$ cat config.mk
export PLATFORM = ihp-sg13g2
export DESIGN_NAME = hcode_out_arbiter
export DESIGN_NICKNAME = d
export VERILOG_FILES = /design/src/rtl/hcode_shell_pkg.sv /design/src/rtl/hcode_rr_pick.sv /design/src/rtl/hcode_out_arbiter.sv
export SDC_FILE = /design/constraint.sdc
export NUM_CORES = 1
export LEC_CHECK = 0
export BUFFER_PORTS_ARGS = -buffer_cell sg13g2_buf_4
export CORE_AREA = 20 20 252 255
export DETAILED_ROUTE_END_ITERATION = 16
export DIE_AREA = 0 0 272 275
export PLACE_DENSITY = 0.56
export SYNTH_ARGS = -nofsm -noshare
export SYNTH_HDL_FRONTEND = slang
export SYNTH_SLANG_ARGS = --single-unit
$ cat constraint.sdc
create_clock -name ap_clk -period 8.5 [get_ports ap_clk]
set_input_delay 1.7 -clock ap_clk [delete_from_list [all_inputs] [get_ports ap_clk]]
set_output_delay 1.7 -clock ap_clk [all_outputs]
set_load 0.005 [all_outputs]
$ cat src/rtl/hcode_shell_pkg.sv
// Shared types and constants for the hcode shell: channel count, word width,
// the output-arbiter state type and a constant-foldable ceil(log2) helper.
package hcode_shell_pkg;

  localparam int HC_NCH = 4;
  localparam int HC_DW  = 128;

  typedef enum logic [0:0] {
    IDLE  = 1'b0,
    GRANT = 1'b1
  } arb_state_t;

  // Smallest r with 2**r >= v (returns 0 for v <= 1).
  function automatic int clog2(input int v);
    int r;
    r = 0;
    while ((1 << r) < v) r++;
    return r;
  endfunction

endpackage

$ cat src/rtl/hcode_rr_pick.sv
// Rotating-priority encoder: returns the first requester found when
// searching upward from last+1, wrapping modulo NCH (NCH is a power of two,
// so the wrap is plain truncation of the index).
module hcode_rr_pick
  import hcode_shell_pkg::*;
#(
  parameter  int NCH = HC_NCH,
  localparam int CW  = clog2(NCH)
) (
  input  logic [NCH-1:0] req,
  input  logic [CW-1:0]  last,
  output logic [CW-1:0]  pick,
  output logic           any
);

  logic [CW-1:0] idx;

  // Scan from the farthest offset down to the nearest so the nearest wins.
  always_comb begin
    pick = '0;
    any  = 1'b0;
    idx  = '0;
    for (int i = NCH; i >= 1; i--) begin
      idx = last + CW'(i);
      if (req[idx]) begin
        pick = idx;
        any  = 1'b1;
      end
    end
  end

endmodule

$ cat src/rtl/hcode_out_arbiter.sv
// Merges NCH subshell ap_fifo write streams into one host-bound write port.
// One channel is granted at a time for up to MAX_BURST words; every word
// carries its source channel. A single output slot decouples the host FIFO
// full flag from the channel side, so ch_full never depends on ch_write.
module hcode_out_arbiter
  import hcode_shell_pkg::*;
#(
  parameter  int NCH       = HC_NCH,
  parameter  int DW        = HC_DW,
  parameter  int MAX_BURST = 16,
  localparam int CW        = clog2(NCH)
) (
  input  logic              ap_clk,
  input  logic              ap_rst,
  input  logic [NCH*DW-1:0] ch_din,
  input  logic [NCH-1:0]    ch_write,
  output logic [NCH-1:0]    ch_full,
  output logic [DW-1:0]     out_din,
  output logic [CW-1:0]     out_chan,
  output logic              out_write,
  input  logic              out_full
);

  localparam logic [7:0] BURST_LIM = 8'(MAX_BURST);

  arb_state_t    state_q, state_d;
  logic [CW-1:0] grant_q, grant_d;
  logic [CW-1:0] last_q, last_d;
  logic [7:0]    burst_q, burst_d;

  logic          vld_q;
  logic [DW-1:0] dat_q;
  logic [CW-1:0] chan_q;

  logic          slot_ready;
  logic          drain;
  logic          accept;
  logic [CW-1:0] pick;
  logic          any;

  hcode_rr_pick #(.NCH(NCH)) u_pick (
    .req  (ch_write),
    .last (last_q),
    .pick (pick),
    .any  (any)
  );

  assign slot_ready = !vld_q || !out_full;
  assign drain      = vld_q && !out_full;
  assign accept     = (state_q == GRANT) && ch_write[grant_q] && slot_ready;

  // Only the granted channel may see not-full, and only when the slot can take a word.
  always_comb begin
    ch_full = '1;
    if (state_q == GRANT) ch_full[grant_q] = !slot_ready;
  end

  // Arbitration next state: pick in IDLE, count and release in GRANT.
  always_comb begin
    state_d = state_q;
    grant_d = grant_q;
    last_d  = last_q;
    burst_d = burst_q;
    case (state_q)
      IDLE: begin
        if (any) begin
          state_d = GRANT;
          grant_d = pick;
          burst_d = '0;
        end
      end
      GRANT: begin
        if (accept) burst_d = burst_q + 8'd1;
        // A stalled but still-writing channel keeps its grant.
        if (!ch_write[grant_q] || (accept && (burst_q + 8'd1 == BURST_LIM))) begin
          state_d = IDLE;
          last_d  = grant_q;
        end
      end
      default: state_d = IDLE;
    endcase
  end

  // Arbitration state registers; last starts at NCH-1 so channel 0 wins first.
  always_ff @(posedge ap_clk or posedge ap_rst) begin
    if (ap_rst) begin
      state_q <= IDLE;
      grant_q <= '0;
      last_q  <= CW'(NCH - 1);
      burst_q <= '0;
    end else begin
      state_q <= state_d;
      grant_q <= grant_d;
      last_q  <= last_d;
      burst_q <= burst_d;
    end
  end

  // Output slot: a load wins over a same-cycle drain, keeping full rate.
  always_ff @(posedge ap_clk or posedge ap_rst) begin
    if (ap_rst) begin
      vld_q  <= 1'b0;
      dat_q  <= '0;
      chan_q <= '0;
    end else if (accept) begin
      vld_q  <= 1'b1;
      dat_q  <= ch_din[int'(grant_q)*DW +: DW];
      chan_q <= grant_q;
    end else if (drain) begin
      vld_q  <= 1'b0;
    end
  end

  assign out_din   = dat_q;
  assign out_chan  = chan_q;
  assign out_write = vld_q;

endmodule

### After elaboration in Yosys (flattened, before gate mapping)

Cells that the tools add are included.

* $lt $le $gt $ge: 6
* equality and inequality tests: 3
* shift-type cells: 1
* $add $sub $neg: 4
* $mul: 0
* multiplexer cells: 29
* bitwise logic cells: 3
* divide/modulo/power cells: 0
* reductions and logical operators: 15

Operators by type and width (number)
* 512-bit by 10-bit variable part select with 128-bit output: 1
* 8-bit 2-to-1 mux: 2
* 8-bit case mux with 2 select lines: 1
* 2-bit by 3-bit < comparator with 1-bit output (second input constant): 5
* 1-bit 2-to-1 mux: 14
* 1-bit binary-select mux with 2-bit select: 5
* 8-bit by 1-bit adder with 8-bit output (second input constant): 1
* 8-bit by 5-bit == test with 1-bit output (second input constant): 1
* 2-bit 2-to-1 mux: 4
* 2-bit AND reduction: 3
* 1-bit logical AND: 5
* 2-bit adder (second input constant): 2
* 1-bit zero test: 4
* 4-bit 2-to-1 mux: 1
* 4-bit NOT: 1
* 4-bit bitwise OR: 1
* 2-bit by 1-bit adder with 2-bit output (second input constant): 1
* 1-bit demux with 2-bit select: 1
* 2-bit by 1-bit greater-or-equal comparator with 1-bit output (second input constant): 1
* 1-bit logical OR: 2
* 2-bit by 1-bit inequality test with 1-bit output (second input constant): 1
* 2-bit inequality test (second input constant): 1
* 1-bit case mux with 2 select lines: 1
* 2-bit nonzero test: 1
* 1-bit NOT: 1

* bits in latches: 0
* memory bits (read-only): 0
* input port bits: 519
* bits in registers: 144
* bits in writable memories: 0
* logic and storage cells: 68
* memories kept: 0

### Longest topological paths before layout

Gate-level depths: netlist of run 1.

* depth after elaboration: 8
* mapped depth: 7
* mapped depth without buffers: 4

### By module

From an unflattened synthesis of run 1, not the netlist that was laid out.

* cells, all modules: 537
* area total of the unflattened synthesis: 15708.9 um2

By module, submodules not included
* hcode_out_arbiter: area an instance 15567.4 um2, times used 1, sequential area each 7054.4 um2, cells an instance 522
* hcode_rr_pick: area an instance 141.5 um2, times used 1, sequential area each 0.0 um2, cells an instance 15

### Worst setup path before layout of run 1

No wires, ideal clock.

* kind: input -> output
* from: input out_full
* to: output ch_full[3]
* path slack: 4.785 ns
* arrival: 2.015 ns
* stages on the path: 3
* data required time: 6.800 ns
* path buffers: 0
* cells stage by stage: nand2_1 nand3_1 or2_1

* longest elaborated chain between the ends: 5

RTL lines
* start: declaration: line hcode_out_arbiter.sv:21 `input logic out_full`
* 1-bit zero test: line hcode_out_arbiter.sv:48 `assign slot_ready = !vld_q || !out_full;`
* 1-bit logical OR: line hcode_out_arbiter.sv:48
* 1-bit zero test: line hcode_out_arbiter.sv:55 `if (state_q == GRANT) ch_full[grant_q] = !slot_ready;`
* 4-bit bitwise OR (no line)
* 4-bit 2-to-1 mux: line hcode_out_arbiter.sv:55
* end: declaration: line hcode_out_arbiter.sv:17 `output logic [NCH-1:0] ch_full,`

Every way passes these cells.

### Worst setup path after layout of run 1

Ends and elaborated chain as after synthesis.

==> results of run 1 <==
flip-flops by register name, indices dropped and copies added (netlist names):
register	cells
out_write	1
out_chan	2
grant_q	2
last_q	2
state_q	1
out_din	128
burst_q	8
cell type report:
type / count / area [µm²] / share of cell area, %
Timing Repair Buffer: 738 / 10100 / 37.7
Multi-Input combinational cell: 330 / 7980 / 29.8
Sequential cell: 144 / 7050 / 26.4
Clock buffer: 49 / 1500 / 5.62
Clock inverter: 16 / 87.1 / 0.326
Inverter: 6 / 32.7 / 0.122
where the power goes:
| group | internal, W | switching [W] |
|---|---|---|
| Clock | 0.000563 | 0.000246 |
| Combinational | 0.00130 | 0.000685 |
| Sequential | 0.00140 | 0.000129 |
how the worst max path moves through the flow:
stage,slack [ns],endpoint,from
after floorplan,4.14,burst_q[0],ap_rst
after global placement,4.59,ch_full[3],out_full
after detailed placement,4.57,ch_full[3],out_full
after CTS,4.57,ch_full[3],out_full
after global routing,4.52,ch_full[3],out_full
final,4.57,ch_full[3],out_full
per-stage QoR:
step / setup WS, ns / hold slack (ns)
6_report: 4.57 / 0.286
5_1_grt: 4.52 / 0.310
4_1_cts: 4.57 / 0.290
3_3_place_gp: 4.59 / 0.282
2_1_floorplan: 4.14 / 0.270
3_5_place_dp: 4.57 / 0.282
routing by layer:
layer | track usage, % | vias to the layer above | part of all wire [%]
Metal1 | - | 3909 | -
Metal2 | 20.8 | 3472 | 47
Metal3 | 18.1 | 37 | 52
Metal4 | 0.119 | 0 | 0.51
Metal5 | 0 | - | 0
layout by cell type, fill, tap and decap left out, types with 2 or more instances in the layout:
| master | instances |
|---|---|
| sg13g2_a22oi_1 | 3 |
| sg13g2_dfrbpq_1 | 144 |
| sg13g2_buf_4 | 653 |
| sg13g2_or2_1 | 3 |
| sg13g2_or3_1 | 2 |
| sg13g2_nand2_1 | 11 |
| sg13g2_mux4_1 | 129 |
| sg13g2_buf_8 | 33 |
| sg13g2_o21ai_1 | 9 |
| sg13g2_nand3b_1 | 5 |
| sg13g2_nor2b_1 | 2 |
| sg13g2_mux2_1 | 133 |
| sg13g2_a21oi_1 | 3 |
| sg13g2_inv_1 | 22 |
| sg13g2_buf_1 | 85 |
| sg13g2_nand3_1 | 17 |
| sg13g2_nand2b_1 | 2 |
| sg13g2_buf_16 | 16 |
| sg13g2_nand4_1 | 4 |
worst max-delay path, delay by kind of cell:
family	cells	cell delay, ns
and+or+nand+nor	3	0.40
buffers and inverters	2	0.13
cell families after synthesis:
kind of cell / Yosys count
simple gates: 52
mux: 262
compound gates: 16
buf+inv: 60
flops: 144
==> impl_table.tex, run 1 <==
\begin{tabular}{lr}
\hline
Metric & Value \\
\hline
\multicolumn{2}{l}{\textbf{Clocking}} \\
\quad Clock tree from TritonCTS & built \\
\quad Clock insertion delay at the later pin of the skew report & 0.37 ns \\
\quad Clock slew at reported path FFs & 0.02 ns \\
\quad Clock tree sinks & 144 \\
\quad Number of buffers added to fix hold violations after cts & 0 \\
\quad Number of buffers between clock root and the deepest sink & 3 \\
\quad Num CTS Buffers & 49 \\
\quad CTS resizes & 0 \\
\quad Buffer cell driving the clock tree root & sg13g2\_buf\_8 \\
\quad Setup Buffers After CTS & 0 \\
\quad H-tree depth reported by CTS & 5 \\
\multicolumn{2}{l}{\textbf{Route}} \\
\quad Routed wire length & between 50 and 60 mm \\
\quad Wire length on Metal2 & 27.0 mm \\
\quad Metal3 wirelength from detailed routing & 29.9 mm \\
\quad DRC marker count from the first detailed-route iteration & approximately 270 \\
\quad Antenna violation net count after detailed routing & 0 \\
\quad WL Metal4 & approximately 290 µm \\
\quad Via count of the routed design & 7,418 \\
\quad Number of vias per cell & 5.78 \\
\quad Remaining design rule violation count & 0 \\
\quad Number of iterations in the first detailed-routing pass & 4 \\
\quad DR WL/cell & 44.6 µm \\
\multicolumn{2}{l}{\textbf{Logic synthesis}} \\
\quad Top\_reg\_cell synth & sg13g2\_dfrbpq\_1 \\
\quad List of most frequent post-synthesis cells & sg13g2\_dfrbpq\_1 (144), sg13g2\_mux2\_1 (133), sg13g2\_mux4\_1 (129), sg13g2\_buf\_1 (23), sg13g2\_nand3\_1 (17) \\
\quad Net count of the mapped netlist & 1,053 \\
\quad Synthesized-area fraction occupied by ao, oa, aoi and oai cells & less than 1\% \\
\quad FF+latch count, synth & 144 \\
\quad Largest family of logic cells by synthesized area & multiplexers \\
\quad Average instance area after synthesis & 29.8 µm² \\
\quad Unique masters post-synth & 27 \\
\quad Yosys warnings & 1 \\
\quad Fraction of the yosys area taken by sequential cells & 44.4\% \\
\quad Most frequently used cell type in the post-synthesis netlist & sg13g2\_dfrbpq\_1 \\
\quad Cell area after synthesis & 15,900 µm² \\
\quad Area share of xor/xnor cells in the synthesized design & 0\% \\
\quad Synthesized instance count & 534 \\
\quad Synth area leaders & sg13g2\_dfrbpq\_1 (44\%), sg13g2\_mux4\_1 (31\%), sg13g2\_mux2\_1 (15\%), sg13g2\_buf\_16 (2.3\%), sg13g2\_buf\_1 (1.0\%) \\
\quad Portion of synthesized cell area occupied by the leading cell type & 44.4\% \\
\quad Top cell type by total area after synthesis & sg13g2\_dfrbpq\_1 \\
\quad Simple-gate area share of the yosys netlist & 3.14\% \\
\quad Share of cell area taken by muxes after synthesis & a little under half \\
\multicolumn{2}{l}{\textbf{Timing}} \\
\quad Final sum of negative setup slack & 0 ns \\
\quad Unrepaired setup endpoints after global routing & no \\
\quad Worst clock skew & 0.00509 ns \\
\quad Shortest period the worst path allows & 3.93 ns \\
\quad Max Clk Rate & 254 MHz \\
\quad Number of max-fanout violations in the final report & 1 \\
\quad Part of the cycle the worst path needs & 46.3\% \\
\quad Actual slew at the worst max-slew pin & 0.410 ns \\
\quad Final-report hold violation count & 0 \\
\quad Max Slew Vio Count & 0 \\
\quad \# setup viols final & 0 \\
\quad Headroom to the max-slew limit & 83.6\% \\
\multicolumn{2}{l}{\textbf{Floorplan}} \\
\quad Number of core rows & 61 \\
\quad Floorplan core area & 53,500 µm² \\
\quad Overall die area & 74,800 µm² \\
\quad Overall die height & about 280 µm \\
\quad Tapcell count & 0 \\
\quad Count of pins on the block boundary & about 650 \\
\quad Starting density of the core & 29.7\% \\
\quad Floorplan die width & 272 µm \\
\multicolumn{2}{l}{\textbf{Pwr}} \\
\quad Peak supply drop & 3.53 mV \\
\quad Leakage dissipation & 1960 nW \\
\quad Overall Power & about 0.0043 W \\
\quad Power density over the cells & 162 nW/µm² \\
\multicolumn{2}{l}{\textbf{Status}} \\
\quad Failing checks & fanout limit \\
\quad Result of the run & finished, violations left \\
\multicolumn{2}{l}{\textbf{Place}} \\
\quad Inst Count DP & 1,218 \\
\quad Routability-driven placement congestion ratio & 0.653 \\
\quad Number of port buffers & 653 \\
\quad HPWL after DPL & 50.5 mm \\
\quad Placed Instance Area & 25,200 µm² \\
\multicolumn{2}{l}{\textbf{Cells and area}} \\
\quad Ratio of cells with drive above 1 in the final layout & 54.8\% \\
\quad Area growth, synth to finish & 68.3\% \\
\quad Final std cell area, no fill & 26,800 µm² \\
\quad Count of non-filler cells in the finished layout & 1,283 \\
\quad Number of nets at the end of the flow & 1,788 \\
\quad Fin util & 50.0\% \\
\quad Antenna diode count & 0 \\
\quad Fill cell instance count of the final layout & 2,868 \\
\multicolumn{2}{l}{\textbf{Setup path}} \\
\quad CP Launch Type & input pin \\
\quad Reg-to-reg slack, setup & slightly below 6 ns \\
\quad Most Frequent Cell on Critical Path & sg13g2\_buf\_4 \\
\quad FF-to-FF End & out\_din[76] \\
\quad Crit path cell chain & buf\_4 > nand2\_1 > nand3\_1 > or2\_1 > buf\_4 \\
\quad Type of the worst setup path & input pin to output port \\
\quad Launching point of the worst reg2reg path & grant\_q[1] \\
\quad Sort of element at the end of the critical path & output port \\
\quad Length in cells of the worst reg-to-reg path & 9 \\
\quad Critical path's largest stage delay & 0.16 ns \\
\quad Required time of the critical path & 6.80 ns \\
\quad Critical-path cell with the highest stage delay & sg13g2\_nand3\_1 \\
\quad Peak fanout along the critical path & 6 \\
\quad Arrival time at the worst endpoint & roughly 2.2 ns \\
\multicolumn{2}{l}{\textbf{GRT}} \\
\quad Vias in the first global route & 8,769 \\
\quad Largest net degree at the start of global routing & 17 \\
\quad First-pass GRT wire length & slightly below 80 mm \\
\quad Number of antenna violations at the first check in global routing & 0 \\
\quad Total global-route track usage & 9.72\% \\
\quad Aggregate global routing overflow & 0 \\
\multicolumn{2}{l}{\textbf{Hold path}} \\
\quad Start point of the worst min-delay path & out\_chan[1] \\
\quad WHS Endpoint & out\_chan[1] \\
\quad Worst hold-check path type & flip-flop to flip-flop \\
\quad Hold Path Stages & 2 \\
\multicolumn{2}{l}{\textbf{Run}} \\
\quad Max-cap violations & 0 \\
\hline
\end{tabular}
(Power assumes the default switching activity.)
==> run 2: changes to the inputs <==
--- a/config.mk
+++ b/config.mk
@@ -9,7 +9,7 @@
 export CORE_AREA = 20 20 252 255
 export DETAILED_ROUTE_END_ITERATION = 16
 export DIE_AREA = 0 0 272 275
-export PLACE_DENSITY = 0.56
+export PLACE_DENSITY = 0.58
 export SYNTH_ARGS = -nofsm -noshare
 export SYNTH_HDL_FRONTEND = slang
 export SYNTH_SLANG_ARGS = --single-unit
==> constraint.sdc (replaced) <==
create_clock -name ap_clk -period 3.4 [get_ports ap_clk]
set_input_delay 0.68 -clock ap_clk [delete_from_list [all_inputs] [get_ports ap_clk]]
set_output_delay 0.68 -clock ap_clk [all_outputs]
set_load 0.005 [all_outputs]
==> impl_table.tex, run 2 (same netlist as run 1, synthesis figures left out) <==
\begin{tabular}{lr}
\hline
Metric & Value \\
\hline
\multicolumn{2}{l}{\textbf{Timing}} \\
\quad Final-report hold violation count & 0 (unchanged) \\
\quad Max Slew Vio Count & 0 (unchanged) \\
\quad Part of the cycle the worst path needs & 58.6\% \\
\quad Final sum of negative setup slack & 0 ns (unchanged) \\
\quad Headroom to the max-slew limit & 83.1\% (was 83.6\%) \\
\quad Max Clk Rate & 502 MHz \\
\quad Number of max-fanout violations in the final report & 1 (unchanged) \\
\quad Unrepaired setup endpoints after global routing & no (unchanged) \\
\quad Actual slew at the worst max-slew pin & 0.424 ns (was 0.410 ns) \\
\quad Shortest period the worst path allows & 1.99 ns \\
\quad \# setup viols final & 0 (unchanged) \\
\quad Final critical-path setup slack & 1.41 ns (was 4.57 ns) \\
\quad Worst clock skew & 0.00384 ns (was 0.00509 ns) \\
\multicolumn{2}{l}{\textbf{Floorplan}} \\
\quad Floorplan die width & 272 µm (unchanged) \\
\quad Floorplan core area & 53,500 µm² (unchanged) \\
\quad Count of pins on the block boundary & 654 (unchanged) \\
\quad Number of core rows & 61 (unchanged) \\
\quad Overall die area & 74,800 µm² (unchanged) \\
\quad Tapcell count & 0 (unchanged) \\
\quad Starting density of the core & 29.7\% (unchanged) \\
\quad Overall die height & 275 µm (unchanged) \\
\multicolumn{2}{l}{\textbf{Route}} \\
\quad DR WL/cell & 44.0 µm (was 44.6 µm) \\
\quad Number of iterations in the first detailed-routing pass & 4 (unchanged) \\
\quad DRC marker count from the first detailed-route iteration & 275 (was 265) \\
\quad Remaining design rule violation count & 0 (unchanged) \\
\quad Antenna violation net count after detailed routing & 0 (unchanged) \\
\quad Number of vias per cell & 5.80 (was 5.78) \\
\quad Via count of the routed design & 7,493 (was 7,418) \\
\quad Routed wire length & 56.8 mm (was 57.2 mm) \\
\multicolumn{2}{l}{\textbf{GRT}} \\
\quad Largest net degree at the start of global routing & 17 (unchanged) \\
\quad Vias in the first global route & 8,826 (was 8,769) \\
\quad Number of antenna violations at the first check in global routing & 0 (unchanged) \\
\quad First-pass GRT wire length & 78.1 mm (was 78.3 mm) \\
\quad Aggregate global routing overflow & 0 (unchanged) \\
\quad Total global-route track usage & 9.63\% (was 9.72\%) \\
\multicolumn{2}{l}{\textbf{Place}} \\
\quad HPWL after DPL & 50.0 mm (was 50.5 mm) \\
\quad Number of port buffers & 653 (unchanged) \\
\quad Routability-driven placement congestion ratio & 0.647 (was 0.653) \\
\quad Inst Count DP & 1,227 (was 1,218) \\
\quad Place WS & 1.19 ns (was 4.57 ns) \\
\quad Placed Instance Area & 25,200 µm² (about the same) \\
\multicolumn{2}{l}{\textbf{Cells and area}} \\
\quad Register area & 7050 µm² (unchanged) \\
\quad Flip-flop count of the largest register after layout & 128 (unchanged) \\
\quad Area growth, synth to finish & 68.7\% (was 68.3\%) \\
\quad Ratio of cells with drive above 1 in the final layout & 54.7\% (was 54.8\%) \\
\quad Antenna diode count & 0 (unchanged) \\
\quad Multi-input logic area & 7980 µm² (unchanged) \\
\quad Fill cell instance count of the final layout & 2,891 (was 2,868) \\
\quad Leading cell type in the layout, fill and taps excluded & sg13g2\_buf\_4 (unchanged) \\
\quad Highest-count cells in the layout ignoring fill and taps & sg13g2\_buf\_4 (653), sg13g2\_dfrbpq\_1 (144), sg13g2\_mux2\_1 (133), sg13g2\_mux4\_1 (129), sg13g2\_buf\_1 (90) (was sg13g2\_buf\_4 (653), sg13g2\_dfrbpq\_1 (144), sg13g2\_mux2\_1 (133), sg13g2\_mux4\_1 (129), sg13g2\_buf\_1 (85)) \\
\quad Number of nets at the end of the flow & 1,797 (was 1,788) \\
\quad Count of non-filler cells in the finished layout & 1,292 (was 1,283) \\
\quad Final std cell area, no fill & 26,800 µm² (about the same) \\
\multicolumn{2}{l}{\textbf{Setup path}} \\
\quad Type of the worst setup path & flip-flop to output port (was input pin to output port) \\
\quad Arrival time at the worst endpoint & 1.31 ns (was 2.23 ns) \\
\quad Critical-path cell with the highest stage delay & sg13g2\_buf\_1 (was sg13g2\_nand3\_1) \\
\quad Critical path's largest stage delay & 0.26 ns (was 0.16 ns) \\
\quad CP Launch Type & flip-flop (was input pin) \\
\quad Required time of the critical path & 2.72 ns (was 6.80 ns) \\
\quad Sort of element at the end of the critical path & output port (unchanged) \\
\quad Peak fanout along the critical path & 8 (was 6) \\
\quad Crit path cell chain & buf\_1 > nand3\_1 > or2\_1 > buf\_4 (was buf\_4 > nand2\_1 > nand3\_1 > or2\_1 > buf\_4) \\
\multicolumn{2}{l}{\textbf{Pwr}} \\
\quad Leakage dissipation & 1950 nW (was 1960 nW) \\
\quad Power density over the cells & 404 nW/µm² (was 162 nW/µm²) \\
\quad Peak supply drop & 7.25 mV (was 3.53 mV) \\
\multicolumn{2}{l}{\textbf{Clocking}} \\
\quad Clock tree sinks & 144 (unchanged) \\
\quad CTS resizes & 0 (unchanged) \\
\quad Num CTS Buffers & 49 (unchanged) \\
\quad Number of buffers between clock root and the deepest sink & 3 (unchanged) \\
\quad Buffer cell driving the clock tree root & sg13g2\_buf\_8 (unchanged) \\
\quad Setup Buffers After CTS & 0 (unchanged) \\
\quad H-tree depth reported by CTS & 5 (unchanged) \\
\quad Clock insertion delay at the later pin of the skew report & 0.37 ns (about the same) \\
\quad Clock tree from TritonCTS & built (unchanged) \\
\quad Number of buffers added to fix hold violations after cts & 0 (unchanged) \\
\quad Clock slew at reported path FFs & 0.03 ns (was 0.02 ns) \\
\multicolumn{2}{l}{\textbf{Status}} \\
\quad Result of the run & finished, violations left (unchanged) \\
\quad Failing checks & fanout limit (unchanged) \\
\multicolumn{2}{l}{\textbf{Hold path}} \\
\quad Worst hold-check path type & flip-flop to flip-flop (unchanged) \\
\multicolumn{2}{l}{\textbf{Run}} \\
\quad Max-cap violations & 0 (unchanged) \\
\hline
\end{tabular}
-- run 2: cell count changes in the layout (fill, tap and decap cells not counted) --
cell,previous run,this run
sg13g2_buf_1,85,90
sg13g2_buf_2,0,4
-- run 2: layer usage --
layer,track usage [%],vias up,wire (µm)
Metal2,20.5,3521,26600
Metal1,-,3919,-
Metal4,0,0,289
Metal5,0,-,0
Metal3,18.2,53,29900
-- run 2: worst paths after layout --
check	startpoint	end	slack (ns)	cells past startpoint
min in group asynchronous	ap_rst	burst_q[7]	0.75	3
max in group asynchronous	ap_rst	out_din[124]	2.02	6
max reg2reg	grant_q[1]	out_din[52]	1.41	6
min reg2reg	out_chan[0]	out_chan[0]	0.29	2
max	grant_q[0]	ch_full[3]	1.41	4
min	out_chan[0]	out_chan[0]	0.29	2
-- run 2: power breakdown --
part / switching [W] / total [W] / internal, W
clock: 0.000629 / 0.00204 / 0.00141
combinational: 0.00168 / 0.00495 / 0.00327
sequential: 0.000336 / 0.00384 / 0.00350
total: 0.00264 / 0.0108 / 0.00818
-- run 2: area by class of cell --
cell class                      count  share of cell area [%]
Multi-Input combinational cell    330                    29.8
Clock buffer                       49                    5.61
Timing Repair Buffer              747                    37.9
Clock inverter                     16                   0.325
Sequential cell                   144                    26.3
Inverter                            6                   0.122
-- run 2: worst max-delay path, delay by kind of cell (launching register included) --
kind,cells,cell delay (ns)
simple gates,2,0.35
buf+inv,2,0.34
flops,1,0.25
-- run 2: metrics by stage --
step	hold slack, ns	util (%)	power, W
after floorplan	0.270	-	0.00710
after detailed placement	0.284	47.2	0.00885
after global placement	0.279	47.2	0.00887
final	0.291	50.2	0.0108
after global routing	0.314	50.2	0.0113
after CTS	0.293	50.2	0.0109
==> run 3: changes to the inputs <==
--- a/config.mk
+++ b/config.mk
@@ -9,7 +9,7 @@
 export CORE_AREA = 20 20 252 255
 export DETAILED_ROUTE_END_ITERATION = 16
 export DIE_AREA = 0 0 272 275
-export PLACE_DENSITY = 0.58
+export PLACE_DENSITY = 0.56
 export SYNTH_ARGS = -nofsm -noshare
 export SYNTH_HDL_FRONTEND = slang
 export SYNTH_SLANG_ARGS = --single-unit
==> constraint.sdc (replaced) <==
create_clock -name ap_clk -period 2 [get_ports ap_clk]
set_input_delay 0.4 -clock ap_clk [delete_from_list [all_inputs] [get_ports ap_clk]]
set_output_delay 0.4 -clock ap_clk [all_outputs]
set_load 0.005 [all_outputs]
==> impl_table.tex, run 3 (same netlist as run 1, synthesis figures left out) <==
\begin{tabular}{lr}
\hline
Metric & Value \\
\hline
\multicolumn{2}{l}{\textbf{Status}} \\
\quad Result of the run & finished, violations left (unchanged) \\
\quad Failing checks & fanout limit (unchanged) \\
\multicolumn{2}{l}{\textbf{Floorplan}} \\
\quad Tapcell count & 0 (unchanged) \\
\quad Number of core rows & 61 (unchanged) \\
\quad Floorplan die width & 272 µm (unchanged) \\
\quad Overall die height & 275 µm (unchanged) \\
\quad Overall die area & 74,800 µm² (unchanged) \\
\quad Starting density of the core & 29.7\% (unchanged) \\
\quad Floorplan core area & 53,500 µm² (unchanged) \\
\quad Count of pins on the block boundary & 654 (unchanged) \\
\multicolumn{2}{l}{\textbf{Place}} \\
\quad Routability-driven placement congestion ratio & 0.652 (was 0.647) \\
\quad HPWL after DPL & 50.7 mm (was 50.0 mm) \\
\quad Number of port buffers & 653 (unchanged) \\
\multicolumn{2}{l}{\textbf{Clocking}} \\
\quad Number of buffers added to fix hold violations after cts & 0 (unchanged) \\
\quad CTS resizes & 0 (unchanged) \\
\quad Setup Buffers After CTS & 0 (unchanged) \\
\quad Clock tree from TritonCTS & built (unchanged) \\
\quad H-tree depth reported by CTS & 5 (unchanged) \\
\quad Clock slew at reported path FFs & 0.03 ns (about the same) \\
\quad Number of buffers between clock root and the deepest sink & 3 (unchanged) \\
\quad Num CTS Buffers & 49 (unchanged) \\
\quad Buffer cell driving the clock tree root & sg13g2\_buf\_8 (unchanged) \\
\quad Clock insertion delay at the later pin of the skew report & 0.37 ns (about the same) \\
\quad Clock tree sinks & 144 (unchanged) \\
\multicolumn{2}{l}{\textbf{Setup path}} \\
\quad Sort of element at the end of the critical path & output port (unchanged) \\
\quad Critical-path cell with the highest stage delay & sg13g2\_dfrbpq\_1 (was sg13g2\_buf\_1) \\
\quad Arrival time at the worst endpoint & 1.37 ns (was 1.31 ns) \\
\quad Type of the worst setup path & flip-flop to output port (unchanged) \\
\quad CP Launch Type & flip-flop (unchanged) \\
\quad Required time of the critical path & 1.60 ns (was 2.72 ns) \\
\quad Crit path cell chain & buf\_2 > buf\_1 > nand2\_1 > buf\_4 (was buf\_1 > nand3\_1 > or2\_1 > buf\_4) \\
\quad Peak fanout along the critical path & 8 (unchanged) \\
\quad Critical path's largest stage delay & 0.35 ns (was 0.26 ns) \\
\multicolumn{2}{l}{\textbf{GRT}} \\
\quad Aggregate global routing overflow & 0 (unchanged) \\
\quad Vias in the first global route & 8,779 (was 8,826) \\
\quad Number of antenna violations at the first check in global routing & 0 (unchanged) \\
\quad First-pass GRT wire length & 78.1 mm (about the same) \\
\quad Largest net degree at the start of global routing & 17 (unchanged) \\
\quad Total global-route track usage & 9.74\% (was 9.63\%) \\
\multicolumn{2}{l}{\textbf{Timing}} \\
\quad \# setup viols final & 0 (unchanged) \\
\quad Max Slew Vio Count & 0 (unchanged) \\
\quad Headroom to the max-slew limit & 83.2\% (was 83.1\%) \\
\quad Part of the cycle the worst path needs & a little under 90\% \\
\quad Unrepaired setup endpoints after global routing & no (unchanged) \\
\quad Actual slew at the worst max-slew pin & 0.421 ns (was 0.424 ns) \\
\quad Shortest period the worst path allows & 1.77 ns \\
\quad Worst clock skew & 0.00537 ns (was 0.00384 ns) \\
\quad Max Clk Rate & 566 MHz \\
\quad Final sum of negative setup slack & 0 ns (unchanged) \\
\quad Number of max-fanout violations in the final report & 1 (unchanged) \\
\quad Final-report hold violation count & 0 (unchanged) \\
\multicolumn{2}{l}{\textbf{Route}} \\
\quad DR WL/cell & 44.4 µm (was 44.0 µm) \\
\quad Via count of the routed design & 7,340 (was 7,493) \\
\quad Antenna violation net count after detailed routing & 0 (unchanged) \\
\quad Routed wire length & 57.8 mm (was 56.8 mm) \\
\quad Number of vias per cell & 5.64 (was 5.80) \\
\quad DRC marker count from the first detailed-route iteration & 212 (was 275) \\
\quad Number of iterations in the first detailed-routing pass & 4 (unchanged) \\
\quad Remaining design rule violation count & 0 (unchanged) \\
\multicolumn{2}{l}{\textbf{Cells and area}} \\
\quad Antenna diode count & 0 (unchanged) \\
\quad Ratio of cells with drive above 1 in the final layout & 55.5\% (was 54.7\%) \\
\quad Leading cell type in the layout, fill and taps excluded & sg13g2\_buf\_4 (unchanged) \\
\quad Area growth, synth to finish & 69.5\% (was 68.7\%) \\
\quad Flip-flop count of the largest register after layout & 128 (unchanged) \\
\quad Fill cell instance count of the final layout & 2,884 (was 2,891) \\
\quad Number of nets at the end of the flow & 1,806 (was 1,797) \\
\quad Highest-count cells in the layout ignoring fill and taps & sg13g2\_buf\_4 (655), sg13g2\_dfrbpq\_1 (144), sg13g2\_mux2\_1 (133), sg13g2\_mux4\_1 (129), sg13g2\_buf\_1 (85) (was sg13g2\_buf\_4 (653), sg13g2\_dfrbpq\_1 (144), sg13g2\_mux2\_1 (133), sg13g2\_mux4\_1 (129), sg13g2\_buf\_1 (90)) \\
\multicolumn{2}{l}{\textbf{Run}} \\
\quad Max-cap violations & 0 (unchanged) \\
\multicolumn{2}{l}{\textbf{Pwr}} \\
\quad Power density over the cells & 688 nW/µm² (was 404 nW/µm²) \\
\quad Leakage dissipation & 1950 nW (about the same) \\
\quad Overall Power & 0.0185 W (was 0.0108 W) \\
\quad Peak supply drop & 12.4 mV (was 7.25 mV) \\
\multicolumn{2}{l}{\textbf{Hold path}} \\
\quad Worst hold-check path type & input pin to flip-flop (was flip-flop to flip-flop) \\
\hline
\end{tabular}
==> run 3: changes by cell type in the layout (fill, tap and decap cells not counted) <==
cell          delta
sg13g2_buf_2    +10
sg13g2_buf_8     +2
sg13g2_buf_1     -5
sg13g2_inv_1     -1
sg13g2_buf_4     +2
sg13g2_inv_2     +1
==> run 3: worst paths after layout <==
check | cells after the start | from | slack [ns] | endpoint
setup / recovery | 4 | grant_q[1] | 0.23 | ch_full[2]
hold / removal | 3 | out_full | 0.28 | out_write
setup reg to reg | 5 | grant_q[1] | 0.37 | out_din[1]
hold reg to reg | 2 | out_chan[0] | 0.29 | out_chan[0]
max in group asynchronous | 5 | ap_rst | 1.10 | out_din[1]
min in group asynchronous | 3 | ap_rst | 0.47 | out_din[76]
==> run 3: layout make-up <==
class                      count  area (µm²)  area share (%)
inverter                       6        34.5           0.128
timing repair buffer         756       10300            38.2
multi-input combinational    330        7980            29.6
sequential                   144        7050            26.2
clock buffer                  49        1500            5.58
clock inverter                16        87.1           0.323
==> run 3: stage by stage <==
stage | util [%] | hold WS [ns] | instance area [µm²] | instances | setup WS [ns]
finish | 50.4 | 0.280 | 27000 | 1301 | 0.232
CTS | 50.4 | 0.254 | 27000 | 1301 | 0.188
floorplan | - | 0.270 | 15900 | 534 | 0.138
global placement | 47.5 | 0.280 | 25400 | 1236 | 0.318
detailed placement | 47.5 | 0.286 | 25400 | 1236 | 0.248
global route | 50.4 | 0.251 | 27000 | 1301 | 0.133
==> run 3: report_power, final <==
part           total (W)  internal (W)  switching [W]
Sequential       0.00653       0.00595       0.000574
Clock            0.00345       0.00239        0.00105
Combinational    0.00856       0.00563        0.00293
Total             0.0185        0.0140        0.00455
==> run 3: routing by layer <==
metal | vias up | global-route usage (%) | wire [µm]
Metal3 | 28 | 19.1 | 32000
Metal2 | 3379 | 19.7 | 25600
Metal5 | - | 0 | 0
Metal4 | 0 | 0 | 223
Metal1 | 3933 | - | -
==> run 3: worst max-delay path, delay by kind of cell (launching register included) <==
family | cells | cell delay, ns
DFF | 1 | 0.35
and+or+nand+nor | 1 | 0.08
buffers and inverters | 3 | 0.56
